==> config.mk <==
export PLATFORM = ihp-sg13g2
export DESIGN_NAME = uart_irq_scheduler
export DESIGN_NICKNAME = d
export VERILOG_FILES = /design/src/rtl/uart_irq_scheduler.sv
export SDC_FILE = /design/constraint.sdc
export NUM_CORES = 1
export LEC_CHECK = 0
export BUFFER_PORTS_ARGS = -buffer_cell sg13g2_buf_2
export CORE_ASPECT_RATIO = 0.8
export CORE_UTILIZATION = 30
export CTS_CLUSTER_DIAMETER = 80
export DETAILED_ROUTE_END_ITERATION = 10
export GPL_ROUTABILITY_DRIVEN = 0
export SETUP_SLACK_MARGIN = 0.05
export SYNTH_ARGS = -nofsm -noshare
export SYNTH_HDL_FRONTEND = slang
export SYNTH_SLANG_ARGS = --single-unit
==> constraint.sdc <==
create_clock -name clk_i -period 0.95 [get_ports clk_i]
set_input_delay 0.0475 -clock clk_i [delete_from_list [all_inputs] [get_ports clk_i]]
set_output_delay 0.0475 -clock clk_i [all_outputs]
set_load 0.005 [all_outputs]
==> src/rtl/uart_irq_scheduler.sv <==
// UART interrupt scheduler: latches one-cycle interrupt events and picks the highest-priority
// unmasked pending source. It drives a registered IRQ line and INTID and sequences ack/clear
// in NORMAL or FAST_CLEAR response mode.
// Optional: define UART_IRQ_VECTOR_EN to add vectored_i / vector_o (ISR vector output).
module uart_irq_scheduler (
  input  logic       clk_i,
  input  logic       rst_n_i,
  input  logic [7:0] event_i,
  input  logic [7:0] int_mask_i,
  input  logic [1:0] response_mode_i,
  input  logic       int_ackn_i,
`ifdef UART_IRQ_VECTOR_EN
  input  logic       vectored_i,
  output logic [7:0] vector_o,
`endif
  output logic       irq_o,
  output logic [2:0] int_id_o,
  output logic [7:0] pending_o,
  output logic       int_pending_o
);

  // Interrupt ids; the bit index in event_i / pending equals the id.
  localparam logic [2:0] IntTxDone     = 3'b000;
  localparam logic [2:0] IntConfigFail = 3'b001;
  localparam logic [2:0] IntOverrun    = 3'b010;
  localparam logic [2:0] IntFrame      = 3'b011;
  localparam logic [2:0] IntParity     = 3'b100;
  localparam logic [2:0] IntRxdRdy     = 3'b101;
  localparam logic [2:0] IntRxFull     = 3'b110;
  localparam logic [2:0] IntConfigReq  = 3'b111;

  // Only FAST_CLEAR is decoded; every other code behaves as NORMAL.
  localparam logic [1:0] ModeFastClear = 2'b01;

  typedef enum logic [2:0] {
    StIdle,
    StPrio1WaitAckn,
    StPrio1Clear,
    StPrio2WaitAckn,
    StPrio2Clear,
    StPrio3WaitAckn,
    StPrio3Clear
  } normal_interrupt_response_fsm_e;

  normal_interrupt_response_fsm_e state_q, win_wait, clear_state;

  logic [7:0] pending_q, pending_d, eligible, clear_mask;
  logic [2:0] int_id_q, win_id;
  logic       fast_q, irq_q, irq_next, win_valid, in_wait, clear_req;

  // Fixed-priority winner among pending sources whose mask is still set.
  always_comb begin
    eligible  = pending_q & int_mask_i;
    win_valid = |eligible;
    win_id    = IntTxDone;
    win_wait  = StPrio3WaitAckn;
    if (eligible[IntConfigFail]) begin
      win_id   = IntConfigFail;
      win_wait = StPrio1WaitAckn;
    end else if (eligible[IntOverrun]) begin
      win_id   = IntOverrun;
      win_wait = StPrio1WaitAckn;
    end else if (eligible[IntFrame]) begin
      win_id   = IntFrame;
      win_wait = StPrio1WaitAckn;
    end else if (eligible[IntParity]) begin
      win_id   = IntParity;
      win_wait = StPrio1WaitAckn;
    end else if (eligible[IntRxFull]) begin
      win_id   = IntRxFull;
      win_wait = StPrio2WaitAckn;
    end else if (eligible[IntRxdRdy]) begin
      win_id   = IntRxdRdy;
      win_wait = StPrio2WaitAckn;
    end else if (eligible[IntConfigReq]) begin
      win_id   = IntConfigReq;
      win_wait = StPrio3WaitAckn;
    end
  end

  // Wait-state decode, clear request and the next value of the registered IRQ line.
  always_comb begin
    in_wait = (state_q == StPrio1WaitAckn) || (state_q == StPrio2WaitAckn) ||
              (state_q == StPrio3WaitAckn);
    // FAST_CLEAR leaves WAIT after one cycle regardless of int_ackn_i.
    clear_req  = in_wait && (fast_q || int_ackn_i);
    clear_mask = clear_req ? (8'b0000_0001 << int_id_q) : 8'h00;
    irq_next   = ((state_q == StIdle) && win_valid) || (in_wait && !clear_req);
    case (state_q)
      StPrio1WaitAckn: clear_state = StPrio1Clear;
      StPrio2WaitAckn: clear_state = StPrio2Clear;
      StPrio3WaitAckn: clear_state = StPrio3Clear;
      default:         clear_state = StIdle;
    endcase
    // A new event wins over a clear of the same bit.
    pending_d = (pending_q & ~clear_mask) | (event_i & int_mask_i);
  end

  // Pending register; masked events are dropped, not deferred.
  always_ff @(posedge clk_i or negedge rst_n_i) begin
    if (!rst_n_i) begin
      pending_q <= 8'h00;
    end else begin
      pending_q <= pending_d;
    end
  end

  // Response FSM with registered irq/int_id; mode is sampled only on IDLE->WAIT.
  always_ff @(posedge clk_i or negedge rst_n_i) begin
    if (!rst_n_i) begin
      state_q  <= StIdle;
      int_id_q <= IntTxDone;
      fast_q   <= 1'b0;
      irq_q    <= 1'b0;
    end else begin
      irq_q <= irq_next;
      case (state_q)
        StIdle: begin
          if (win_valid) begin
            state_q  <= win_wait;
            int_id_q <= win_id;
            fast_q   <= (response_mode_i == ModeFastClear);
          end
        end
        StPrio1WaitAckn, StPrio2WaitAckn, StPrio3WaitAckn: begin
          if (clear_req) state_q <= clear_state;
        end
        default: state_q <= StIdle;
      endcase
    end
  end

`ifdef UART_IRQ_VECTOR_EN
  localparam logic [7:0] UartIsrVector = 8'hFF;

  logic [7:0] vector_q;

  // Vector tracks the registered IRQ, gated by the vectored-mode control bit.
  always_ff @(posedge clk_i or negedge rst_n_i) begin
    if (!rst_n_i) begin
      vector_q <= 8'h00;
    end else begin
      vector_q <= (irq_next && vectored_i) ? UartIsrVector : 8'h00;
    end
  end

  assign vector_o = vector_q;
`endif

  assign irq_o         = irq_q;
  assign int_id_o      = int_id_q;
  assign pending_o     = pending_q;
  assign int_pending_o = |pending_q;

endmodule

==> results of run 1 <==
final cells by class:
type,instances,area [µm²],area share (%)
clock buffer,8,94.3,4.30
inverter,4,21.8,0.992
multi-input combinational,77,775,35.3
sequential,16,791,36.0
timing repair buffer,59,513,23.4
final timing paths:
kind                               from           end  slack [ns]  cells after the start
max                        pending_o[0]   int_id_o[1]       -0.04                      5
min                          event_i[6]  pending_o[6]        0.03                      3
max reg2reg                pending_o[0]   int_id_o[1]       -0.04                      5
min reg2reg                      fast_q        fast_q        0.36                      1
max in group asynchronous       rst_n_i  pending_o[4]        0.63                      2
min in group asynchronous       rst_n_i        fast_q        0.26                      2
cells in the mapped netlist:
library cell / n
sg13g2_a21o_1: 2
sg13g2_a21oi_1: 1
sg13g2_a221oi_1: 1
sg13g2_a22oi_1: 6
sg13g2_and2_1: 5
sg13g2_dfrbpq_1: 16
sg13g2_inv_1: 4
sg13g2_mux2_1: 3
sg13g2_nand2_1: 22
sg13g2_nand2b_1: 2
sg13g2_nand3_1: 3
sg13g2_nand4_1: 2
sg13g2_nor2_1: 1
sg13g2_nor2b_1: 1
sg13g2_nor3_1: 4
sg13g2_nor4_1: 4
sg13g2_o21ai_1: 16
sg13g2_or2_1: 2
sg13g2_or3_1: 2
kinds of logic (layout without fill, tap and decap cells):
group | Yosys count | in the layout | synth area share (%)
and+or+nand+nor | 48 | 48 | 26.9
AOI/OAI and AO/OA | 26 | 26 | 16.9
DFF | 16 | 16 | 51.2
buffers and inverters | 4 | 71 | 1.42
muxes | 3 | 3 | 3.56
tightest hold or removal path, delay by kind of cell:
family	cells	cell delay, ns
buf+inv	1	0.06
simple gates	2	0.07
sequential cells by signal, summed over array words and instances (netlist names):
| signal | cells |
|---|---|
| pending_o | 8 |
| state_q | 3 |
| int_id_o | 3 |
| irq_o | 1 |
| fast_q | 1 |
per-stage QoR:
stage / power [mW] / instance area (µm²) / setup WS, ns / util (%) / hold WS (ns)
2_1_floorplan: 1.80 / 1540 / -0.0296 / - / 0.141
3_3_place_gp: 2.19 / 1990 / 0.0131 / 41.5 / 0.213
3_5_place_dp: 2.21 / 1990 / -0.0174 / 41.5 / 0.217
4_1_cts: 2.64 / 2140 / 0.0479 / 44.7 / 0.0246
5_1_grt: 2.90 / 2200 / -0.107 / 45.8 / 0.0221
6_report: 2.73 / 2200 / -0.0361 / 45.8 / 0.0260
power breakdown:
group          internal, mW  switching (mW)
clock                 0.228           0.163
combinational         0.479           0.469
sequential             1.25           0.141
routing by layer:
| metal | up-vias | routed length [µm] |
|---|---|---|
| Metal1 | 496 | - |
| Metal2 | 429 | 2020 |
| Metal3 | 16 | 2030 |
| Metal4 | 0 | 45 |
| Metal5 | - | 0 |
timing repair:
action | in CTS | in global routing
setup buffers | 6 | 2
endpoints found under the setup margin | 6 | 10
resized for setup | 1 | 12
pin swaps | 3 | 5
==> run summary, run 1 <==
The count of buffer and inverter cells on the critical path came out at 1. The fraction of final layout cells sized beyond drive strength 1 came out at 32.9%. The number of synthesis warnings was 1; the cell count after placement was 151. The antenna diode count is 0. For this configuration, the core starts out at a cell density of 32.0%. Area overhead of the layout relative to synthesis: 43.4%. The type of destination of the critical path was a flop. Arrival time reported for the critical path endpoint: 1.05 ns. In this run, post-CTS hold repair placed 0 buffers. The tools report the netlist area before placement as 1530 µm². Headroom to the max-slew limit came out at 90.7%. For the worst-skew pair, the clock arrives at the later sink with an insertion delay of 0.19 ns. The family with the most delay on the worst path was compound AO/OA/AOI/OAI gates. Counting along the longest clock path gives a buffer depth of 2. For this design the top-level I/O count stands at 34.

The remaining global-route overflow is 0. The min-delay analysis places its worst path in the category input pin to flop. The via count of the first global-routing pass is 954. After synthesis, the netlist uses 19 different library cells.

The tools report the nature of the critical path startpoint as a flop. For this design the static power due to leakage is 170 nW. Counting every net in the synthesized netlist gives 118. In this run the mean area of a mapped cell was 15.8 µm².

For the finished layout, the period the worst path requires is 0.986 ns. Counting the buffers created by CTS gives 5. In this run the clock root is driven by a sg13g2_buf_4. The run gives 9.08% as the Metal3 routing resource usage after global routing. Across the placement rows, the number of tap cells is 0.

By area the synthesized netlist is led by sg13g2_dfrbpq_1 51%, sg13g2_nand2_1 10%, sg13g2_o21ai_1 9.5%. The run gives 12.6 mV as the maximum vdd drop. The first-pass GRT wire length was 6280 µm.

The y dimension of the die came out at 98.9 µm. Slowest library cell on the worst path: sg13g2_dfrbpq_1. For this run, the register share of the synthesized area comes to 51.2%. Full die area: 11400 µm². Setup repair after global routing could not meet its margin everywhere. Port buffering added 33 buffers.

For the clock sink count, the log shows 16. The pin count of the biggest net entering global routing is 9, and the maximum fanout along the worst path is 4. The layout filler cell count is 311.

In this run the standard cell core region covers 4790 µm². The layer with the highest usage is Metal2. The number of detailed-route iterations in the first pass is 4. Walking the worst path, the cells encountered are a22oi_1 > nand3_1 > o21ai_1 > buf_2 > mux2_1.

The tools report the count of placed standard cells in the final layout, fillers left out as 164. The checks that failed: negative setup slack. For this block, the initial DRC count from the detailed router was 47. For this run, design rule violations remaining after detail routing come to 0. Period utilization: 104%. The tools report the maximum frequency from static timing analysis as 1010 MHz.

The run finished, with violations left. In the routed layout, each cell is associated on average with a via count of 5.74. For the number of antenna-violating nets in the routed design, the log shows 0. The final route contains 941 vias. In the layout the commonest cells are 38 x sg13g2_buf_2, 23 x sg13g2_buf_1, 22 x sg13g2_nand2_1. Once detailed placement completed, the half-perimeter wirelength came to 3210 µm.

In the global route stage, Metal2 resource usage came out at 12.2%. The die is 115 µm wide. In the global route stage, Metal4 resource usage came out at 0%. For this run, the post-layout net count is 184.

TritonCTS built the clock tree. For the number of hold violations in the final report, the log shows 0. After clock tree synthesis, the clock-pin slew on the worst setup and hold paths is 0.04 ns. The actual slew at the worst max-slew pin was 0.234 ns.

The initial antenna violation count was 0. Cell row count: 16. Setup violations remaining at the end of the flow were counted as 5. Summed over its instances, the top area cell type makes up 51.2% of the synthesized netlist area. The run gives 0 as the number of max-fanout violations in the final report.

The tools report the synthesized instance count as 97. The tools report the slack of the critical path as -0.0361 ns. The routed wire length came out at 4090 µm. The library cell used most frequently in the layout, excluding fill and tap cells, is sg13g2_buf_2. Between clock sinks in the finished design, the worst skew comes to 0.00651 ns. The run gives -0.113 ns as the setup TNS. After detailed routing, the average wire length per cell comes to 25.0 µm. For the max-slew violation count, the log shows 0. Power spread over the standard cell area amounts to 1240 nW/µm². The run gives 5.24% as the global router's overall resource usage. The cell accounting for the most synthesized area is sg13g2_dfrbpq_1. STA puts the critical path data required time at 1.02 ns. The largest single stage delay on the critical path is 0.18 ns. The tool flagged a number of max-cap violations equal to 0.

Counting flops and latches in the post-synthesis netlist gives 16. The type of the setup path with the least slack was flop to flop. The count of H-tree levels built during CTS came out at 2.
No activity file was read; power rests on OpenSTA's default activity.
==> inputs of run 2 (changes only) <==
ABC_AREA = 0   (was unset)
CORE_ASPECT_RATIO = unset   (was 0.8)
CORE_UTILIZATION = 38   (was 30)
PLACE_DENSITY = 0.66   (was unset)
==> run 2 against run 1 <==
Against the previous run: the run now ends clean; total power down 6.7%; hold slack worse by 0.0083 ns; first-iteration DRC count up 150%; core utilization up 9.9 points; critical path depth unchanged; sequential share of layout area up 1.5 points; maximum frequency up 5.6%; register-to-register slack better by 0.05 ns; largest cell class unchanged; non-clock buffer count down 5; clock power down 26%; wire length down 9.6%; clock-buffer cell count unchanged.
==> run summary, run 2 (synthesis gave the netlist of run 1 again) <==
The actual slew at the worst max-slew pin works out to 0.227 ns (-0.00708 ns). The number of max-cap violations was 0 (unchanged); the area overhead of the layout relative to synthesis was 38.4%. The net count of the finished layout was 179 (-2.7%). Setup repair after global routing could not meet its margin everywhere. The run gives 944 (-1.0%) as the via count of the first global-routing pass. The tools report the number of max-fanout violations in the final report as 0 (unchanged). The tools report the count of H-tree levels built during CTS as 2 (unchanged).

The number of detailed-route iterations in the first pass is 4 (unchanged), and the max-slew violation count is 0 (unchanged). The core occupancy in the finished layout is 55.7% (+9.9 points), and the full die area is 9700 µm² (-15%). The first-pass GRT wire length was 5690 µm (-9.4%); the DRC violation count after routing was 0 (unchanged). The worst hold margin was 0.0177 ns (-0.00829 ns).

The worst setup path is captured at a flop. The tools report the clock buffer count from CTS as 5 (unchanged). The post-route total power came out at 2.54 mW (-6.7%). The signal on the critical path passes through a22oi_1 > nand3_1 > o21ai_1 > buf_2 > mux2_1. The number of setup violations in the final report is 0 (-5), and the final period demand of the worst path is 0.934 ns (-0.0521 ns). The tree is rooted in a sg13g2_buf_2. The critical path's largest stage delay is 0.19 ns (about the same), and the fraction of final layout cells sized beyond drive strength 1 is 33.3% (+0.41 points). The run gives 3800 µm² (-21%) as the area of the core. TritonCTS built the clock tree. The maximum frequency from static timing analysis came out at 1070 MHz (+5.6%).

The slack of the critical path was 0.0160 ns (+0.0521 ns). The number of flip-flops under the largest register name works out to 8 (unchanged). The arrival time reported for the critical path endpoint is 1.01 ns (-0.04 ns), and the number of ports placed on the die boundary is 34 (unchanged). The worst hold-check path type is input pin to flop.

The run gives 90.9% (+0.28 points) as the worst slew margin relative to its limit. The top cell types in the final layout, fill and taps aside, are 40 x sg13g2_buf_2, 21 x sg13g2_buf_1, 20 x sg13g2_nand2_1. The per-cell routed wire length is 23.3 µm (-6.7%). The count of buffer and inverter cells on the critical path works out to 1 (unchanged). The pre-CTS setup slack is -0.0246 ns (-0.00726 ns).

The die boundary width is 98.5 µm (-14%), and the endpoint required time on the critical path is 1.02 ns (about the same). The largest individual stage delay along the critical path comes from the cell sg13g2_dfrbpq_2. The tools report the routed wire length as 3700 µm (-9.6%).

The cell row count is 16 (unchanged), and the clock tree buffer depth is 2 (unchanged). The DRC marker count from the first detailed-route iteration was 117 (+150%); the cell count after placement was 144 (-4.6%). The number of antenna-violating nets in the routed design is 0 (unchanged). The tools report the well-tap cell count as 0 (unchanged). The clock latency at the later pin of the worst-skew pair came out at 0.19 ns (about the same).

The flow ran to the end, and the final reports show no timing, DRC or antenna violations. The tools report the largest clock skew in the final design as 0.0107 ns (+0.00415 ns). The most common cell after layout, fill and taps aside is sg13g2_buf_2.

The clock sink count is 16 (unchanged), and the total number of vias is 900 (-4.4%). The family with the most delay on the worst path is compound AO/OA/AOI/OAI gates. The logs give 8.74 mV (-31%) for the maximum vdd drop and 3040 µm (-5.4%) for the half-perimeter wire length after placement. For the pin count of the biggest net entering global routing, the log shows 9 (unchanged). The post-place instance area was 1940 µm² (-2.5%). The run gives 0 (unchanged) as the antenna diode count. The maximum fanout along the worst path is 4 (unchanged).

The period utilization is 98.3% (-5.5 points). The clock transition at the registers of the reported paths is 0.06 ns (+0.02 ns). The nature of the critical path startpoint is a flop. The number of buffers added on ports is 33 (unchanged), and the layout filler cell count is 226 (-27%). The post-detailed-route via-to-cell ratio is 5.66 (-1.3%).

The run gives 0 ns (+0.113 ns) as the setup TNS. For the initial core utilization, the log shows 40.3% (+8.3 points). Global router's overall resource usage: 5.56% (+0.32 points).

The area of all placed cells without fillers was 2120 µm² (-3.5%). The number of hold violations in the final report was 0 (unchanged); the static leakage power was 115 nW (-32%). The count of placed standard cells in the final layout, fillers left out came out at 159 (-3.0%). The remaining global-route overflow was 0 (unchanged).

For the initial antenna violation count, the log shows 0 (unchanged). The power per cell area is 1200 nW/µm² (-3.4%), and the y dimension of the die is 98.5 µm (-0.42%). Type of the setup path with the least slack: flop to flop.
run 2: worst register-to-register path, stage by stage (launching register included):
cell and delay, ns:
sg13g2_dfrbpq_2 0.19, sg13g2_a22oi_1 0.11, sg13g2_nand3_1 0.13, sg13g2_o21ai_1 0.11
sg13g2_buf_2 0.12, sg13g2_mux2_1 0.16
run 2: timing repair:
action / CTS / global route
hold endpoints to repair: 0 / 1
setup endpoints to repair: 4 / 13
pin swaps: 3 / 7
gates resized for setup: 2 / 9
hold buffers: 0 / 1
setup buffers: 5 / 3
run 2: final cells by class:
cell class / count / area [µm²] / share of cell area, %
flip-flops and latches: 16 / 795 / 37.5
multi-input cells: 77 / 771 / 36.4
inverters: 4 / 21.8 / 1.03
clock buffers: 8 / 67.1 / 3.17
repair buffers: 54 / 464 / 21.9
run 2: routing by layer:
layer	global-route usage [%]	wire, µm	up-vias
Metal2	14.7	2010	399
Metal3	8.36	1610	15
Metal4	0	76	0
Metal1	-	-	486
Metal5	0	0	-
run 2: worst paths after layout:
path / start / to / slack, ns / depth (start not counted)
min reg2reg: fast_q / fast_q / 0.34 / 1
max in group asynchronous: rst_n_i / pending_o[2] / 0.64 / 2
min in group asynchronous: rst_n_i / pending_o[7] / 0.26 / 2
max reg2reg: pending_o[7] / int_id_o[0] / 0.02 / 5
max: pending_o[7] / int_id_o[0] / 0.02 / 5
min: event_i[4] / pending_o[4] / 0.02 / 3
run 2: report_power, final:
part           switching [mW]  total [mW]  internal, mW
combinational           0.444       0.870         0.426
clock                   0.151       0.290         0.139
sequential              0.134        1.38          1.25
==> inputs of run 3 (changes only) <==
PLACE_DENSITY = 0.69   (was 0.66)
==> run 3 against run 2 <==
Against the previous run: via count up 1.7%; maximum frequency down 1.6%; sequential share of layout area up 0.30 points; clock-buffer cell count unchanged; flip-flop and latch count unchanged; cell count down 1.9%; wire length up 1.9%; register-to-register slack about the same; worst setup slack worse by 0.015 ns; total power up 1.2%; critical path type unchanged; largest cell class unchanged.
==> run summary, run 3 (synthesis gave the netlist of run 1 again) <==
The run finished with clean final reports. The run gives 952 (+0.85%) as the via count of the first global-routing pass. Most common cell after layout, fill and taps aside: sg13g2_buf_2.

The number of setup violations in the final report was 0 (unchanged); the full die area was 9700 µm² (unchanged). The worst setup path is captured at a flop. The number of max-fanout violations in the final report is 0 (unchanged), and the initial antenna violation count is 0 (unchanged). The startpoint of the worst register-to-register path was pending_o[7]. The post-place instance area is 1940 µm² (unchanged), and the area overhead of the layout relative to synthesis is 37.0%.

For the max-slew violation count, the log shows 0 (unchanged). For the worst slew margin relative to its limit, the log shows 91.5% (+0.52 points). The run gives 5890 µm (+3.5%) as the first-pass GRT wire length. The logs give 3800 µm² (unchanged) for the area of the core and 1050 MHz (-1.6%) for the maximum frequency from static timing analysis. The number of ports placed on the die boundary is 34 (unchanged). The tools report the cell row count as 16 (unchanged). The startpoint identified for the worst hold timing path is event_i[4].

The endpoint required time on the critical path came out at 1.02 ns (about the same). The post-detailed-route via-to-cell ratio works out to 5.87 (+3.6%). The flop-to-flop setup slack was 0.001 ns (about the same). The clock transition at the registers of the reported paths came out at 0.05 ns (about the same).

The power per cell area is 1230 nW/µm² (+2.3%), and the number of buffers added on ports is 33 (unchanged). The logs give 0 ns (unchanged) for the setup TNS and 915 (+1.7%) for the total number of vias. The largest clock skew in the final design was 0.00510 ns (-0.00556 ns). The count of H-tree levels built during CTS was 2 (unchanged).

The tools report the slack of the critical path as 0.00101 ns (-0.0150 ns). The critical path's largest stage delay works out to 0.19 ns (about the same). The arrival time reported for the critical path endpoint is 1.02 ns (about the same), and the worst hold margin is 0.0144 ns (-0.00330 ns). Number of flip-flops under the largest register name: 8 (unchanged).

The tools report the number of max-cap violations as 0 (unchanged). The cell at the root of the clock tree was sg13g2_buf_2. The signal on the critical path passes through a22oi_1 > nand3_1 > o21ai_1 > buf_2 > mux2_1. Die boundary width: 98.5 µm (unchanged). For the routed wire length, the log shows 3770 µm (+1.9%). The number of hold buffers added after cts was 0 (unchanged); the number of cells on the worst reg-to-reg path was 5 (unchanged). The half-perimeter wire length after placement is 3010 µm (-0.94%). The y dimension of the die is 98.5 µm (unchanged). Setup repair after global routing could not meet its margin everywhere.

The clock latency at the later pin of the worst-skew pair is 0.19 ns (about the same). The antenna diode count was 0 (unchanged); the number of antenna-violating nets in the routed design was 0 (unchanged). The run gives 793 µm² (-0.23%) as the combined flip-flop and latch cell area. The well-tap cell count was 0 (unchanged); the static leakage power was 114 nW (-1.5%). The number of detailed-route iterations in the first pass is 4 (unchanged), and the clock tree buffer depth is 2 (unchanged). The clock sink count was 16 (unchanged). TritonCTS built the clock tree. The worst hold path terminates at pending_o[4]. Number of hold violations in the final report: 0 (unchanged). Net count of the finished layout: 176 (-1.7%).

Slowest library cell on the worst path: sg13g2_dfrbpq_2. The fraction of final layout cells sized beyond drive strength 1 came out at 34.6% (+1.3 points). The total area of multi-input combinational cells was 773 µm² (+0.24%); the period utilization was 99.9% (+1.6 points). For the DRC marker count from the first detailed-route iteration, the log shows 118 (+0.85%). The global router's overall resource usage was 5.81% (+0.24 points); the layout filler cell count was 237 (+4.9%). For the clock buffer count from CTS, the log shows 5 (unchanged).

The type of the setup path with the least slack is flop to flop. The per-cell routed wire length was 24.2 µm (+3.9%); the core occupancy in the finished layout was 55.2% (-0.57 points). The maximum vdd drop was 9.27 mV (+6.1%); the maximum fanout along the worst path was 4 (unchanged). The initial core utilization is 40.3% (unchanged). The pin count of the biggest net entering global routing was 9 (unchanged). In the layout the commonest cells are 41 x sg13g2_buf_2, 22 x sg13g2_nand2_1, 17 x sg13g2_buf_1. The area of all placed cells without fillers is 2100 µm² (-1.0%), and the actual slew at the worst max-slew pin is 0.214 ns (-0.0130 ns). Worst hold path cell count: 3 (unchanged). In this run the worst hold path is classified as input pin to flop. The DRC violation count after routing is 0 (unchanged), and the final period demand of the worst path is 0.949 ns (+0.0150 ns).

Pre-CTS setup slack: -0.00163 ns (+0.0230 ns). The tools report the nature of the critical path startpoint as a flop. The remaining global-route overflow came out at 0 (unchanged). The worst register-to-register path ends at int_id_o[0].
-- run 3: cell count changes in the layout (fill, tap and decap cells not counted), sizes merged --
cell / delta
buf: -2
dlygate4sd3: -1
-- run 3: worst max-delay path by stage --
stage / start / to / slack [ns] / cells after the start
floorplan: pending_o[3] / int_id_o[1] / -0.03 / 4
global placement: pending_o[7] / int_id_o[0] / 0.03 / 5
detailed placement: pending_o[7] / int_id_o[0] / -0.002 / 5
CTS: pending_o[7] / int_id_o[0] / 0.01 / 5
global route: pending_o[2] / irq_o / -0.09 / 6
finish: pending_o[7] / int_id_o[0] / 0.001 / 5
-- run 3: worst max-delay path: cells and delay by family, from the launching register on --
family	cells	cell delay (ns)
flops	1	0.19
compound gates	2	0.23
simple gates	1	0.13
buf+inv	1	0.12
mux	1	0.16
-- run 3: where the power goes --
group	internal, mW	total (mW)	switching (mW)
registers	1.25	1.39	0.147
logic	0.433	0.889	0.456
clock network	0.139	0.292	0.153
-- run 3: stage by stage --
step                      cells  power, mW
after floorplan              97       1.80
after global placement      144       2.18
after detailed placement    144       2.20
after CTS                   154       2.53
after global routing        156       2.74
final                       156       2.58
-- run 3: cell type report --
| class | instances | area share [%] |
|---|---|---|
| inverter | 4 | 1.04 |
| multi-input combinational | 77 | 36.9 |
| clock buffer | 8 | 3.20 |
| timing repair buffer | 51 | 21.1 |
| sequential | 16 | 37.8 |
-- run 3: routing by layer --
metal | GRT usage (%) | up-vias | routed length (µm)
Metal3 | 9.09 | 28 | 1720
Metal2 | 14.9 | 410 | 1940
Metal4 | 0 | 0 | 108
Metal5 | 0 | - | 0
Metal1 | - | 477 | -
-- run 3: timing repair --
| action | in CTS | in global routing |
|---|---|---|
| setup endpoints to repair | 6 | 11 |
| pin swaps | 4 | 9 |
| cloned | 0 | 0 |
| resized for setup | 3 | 10 |
| setup buffers | 2 | 2 |
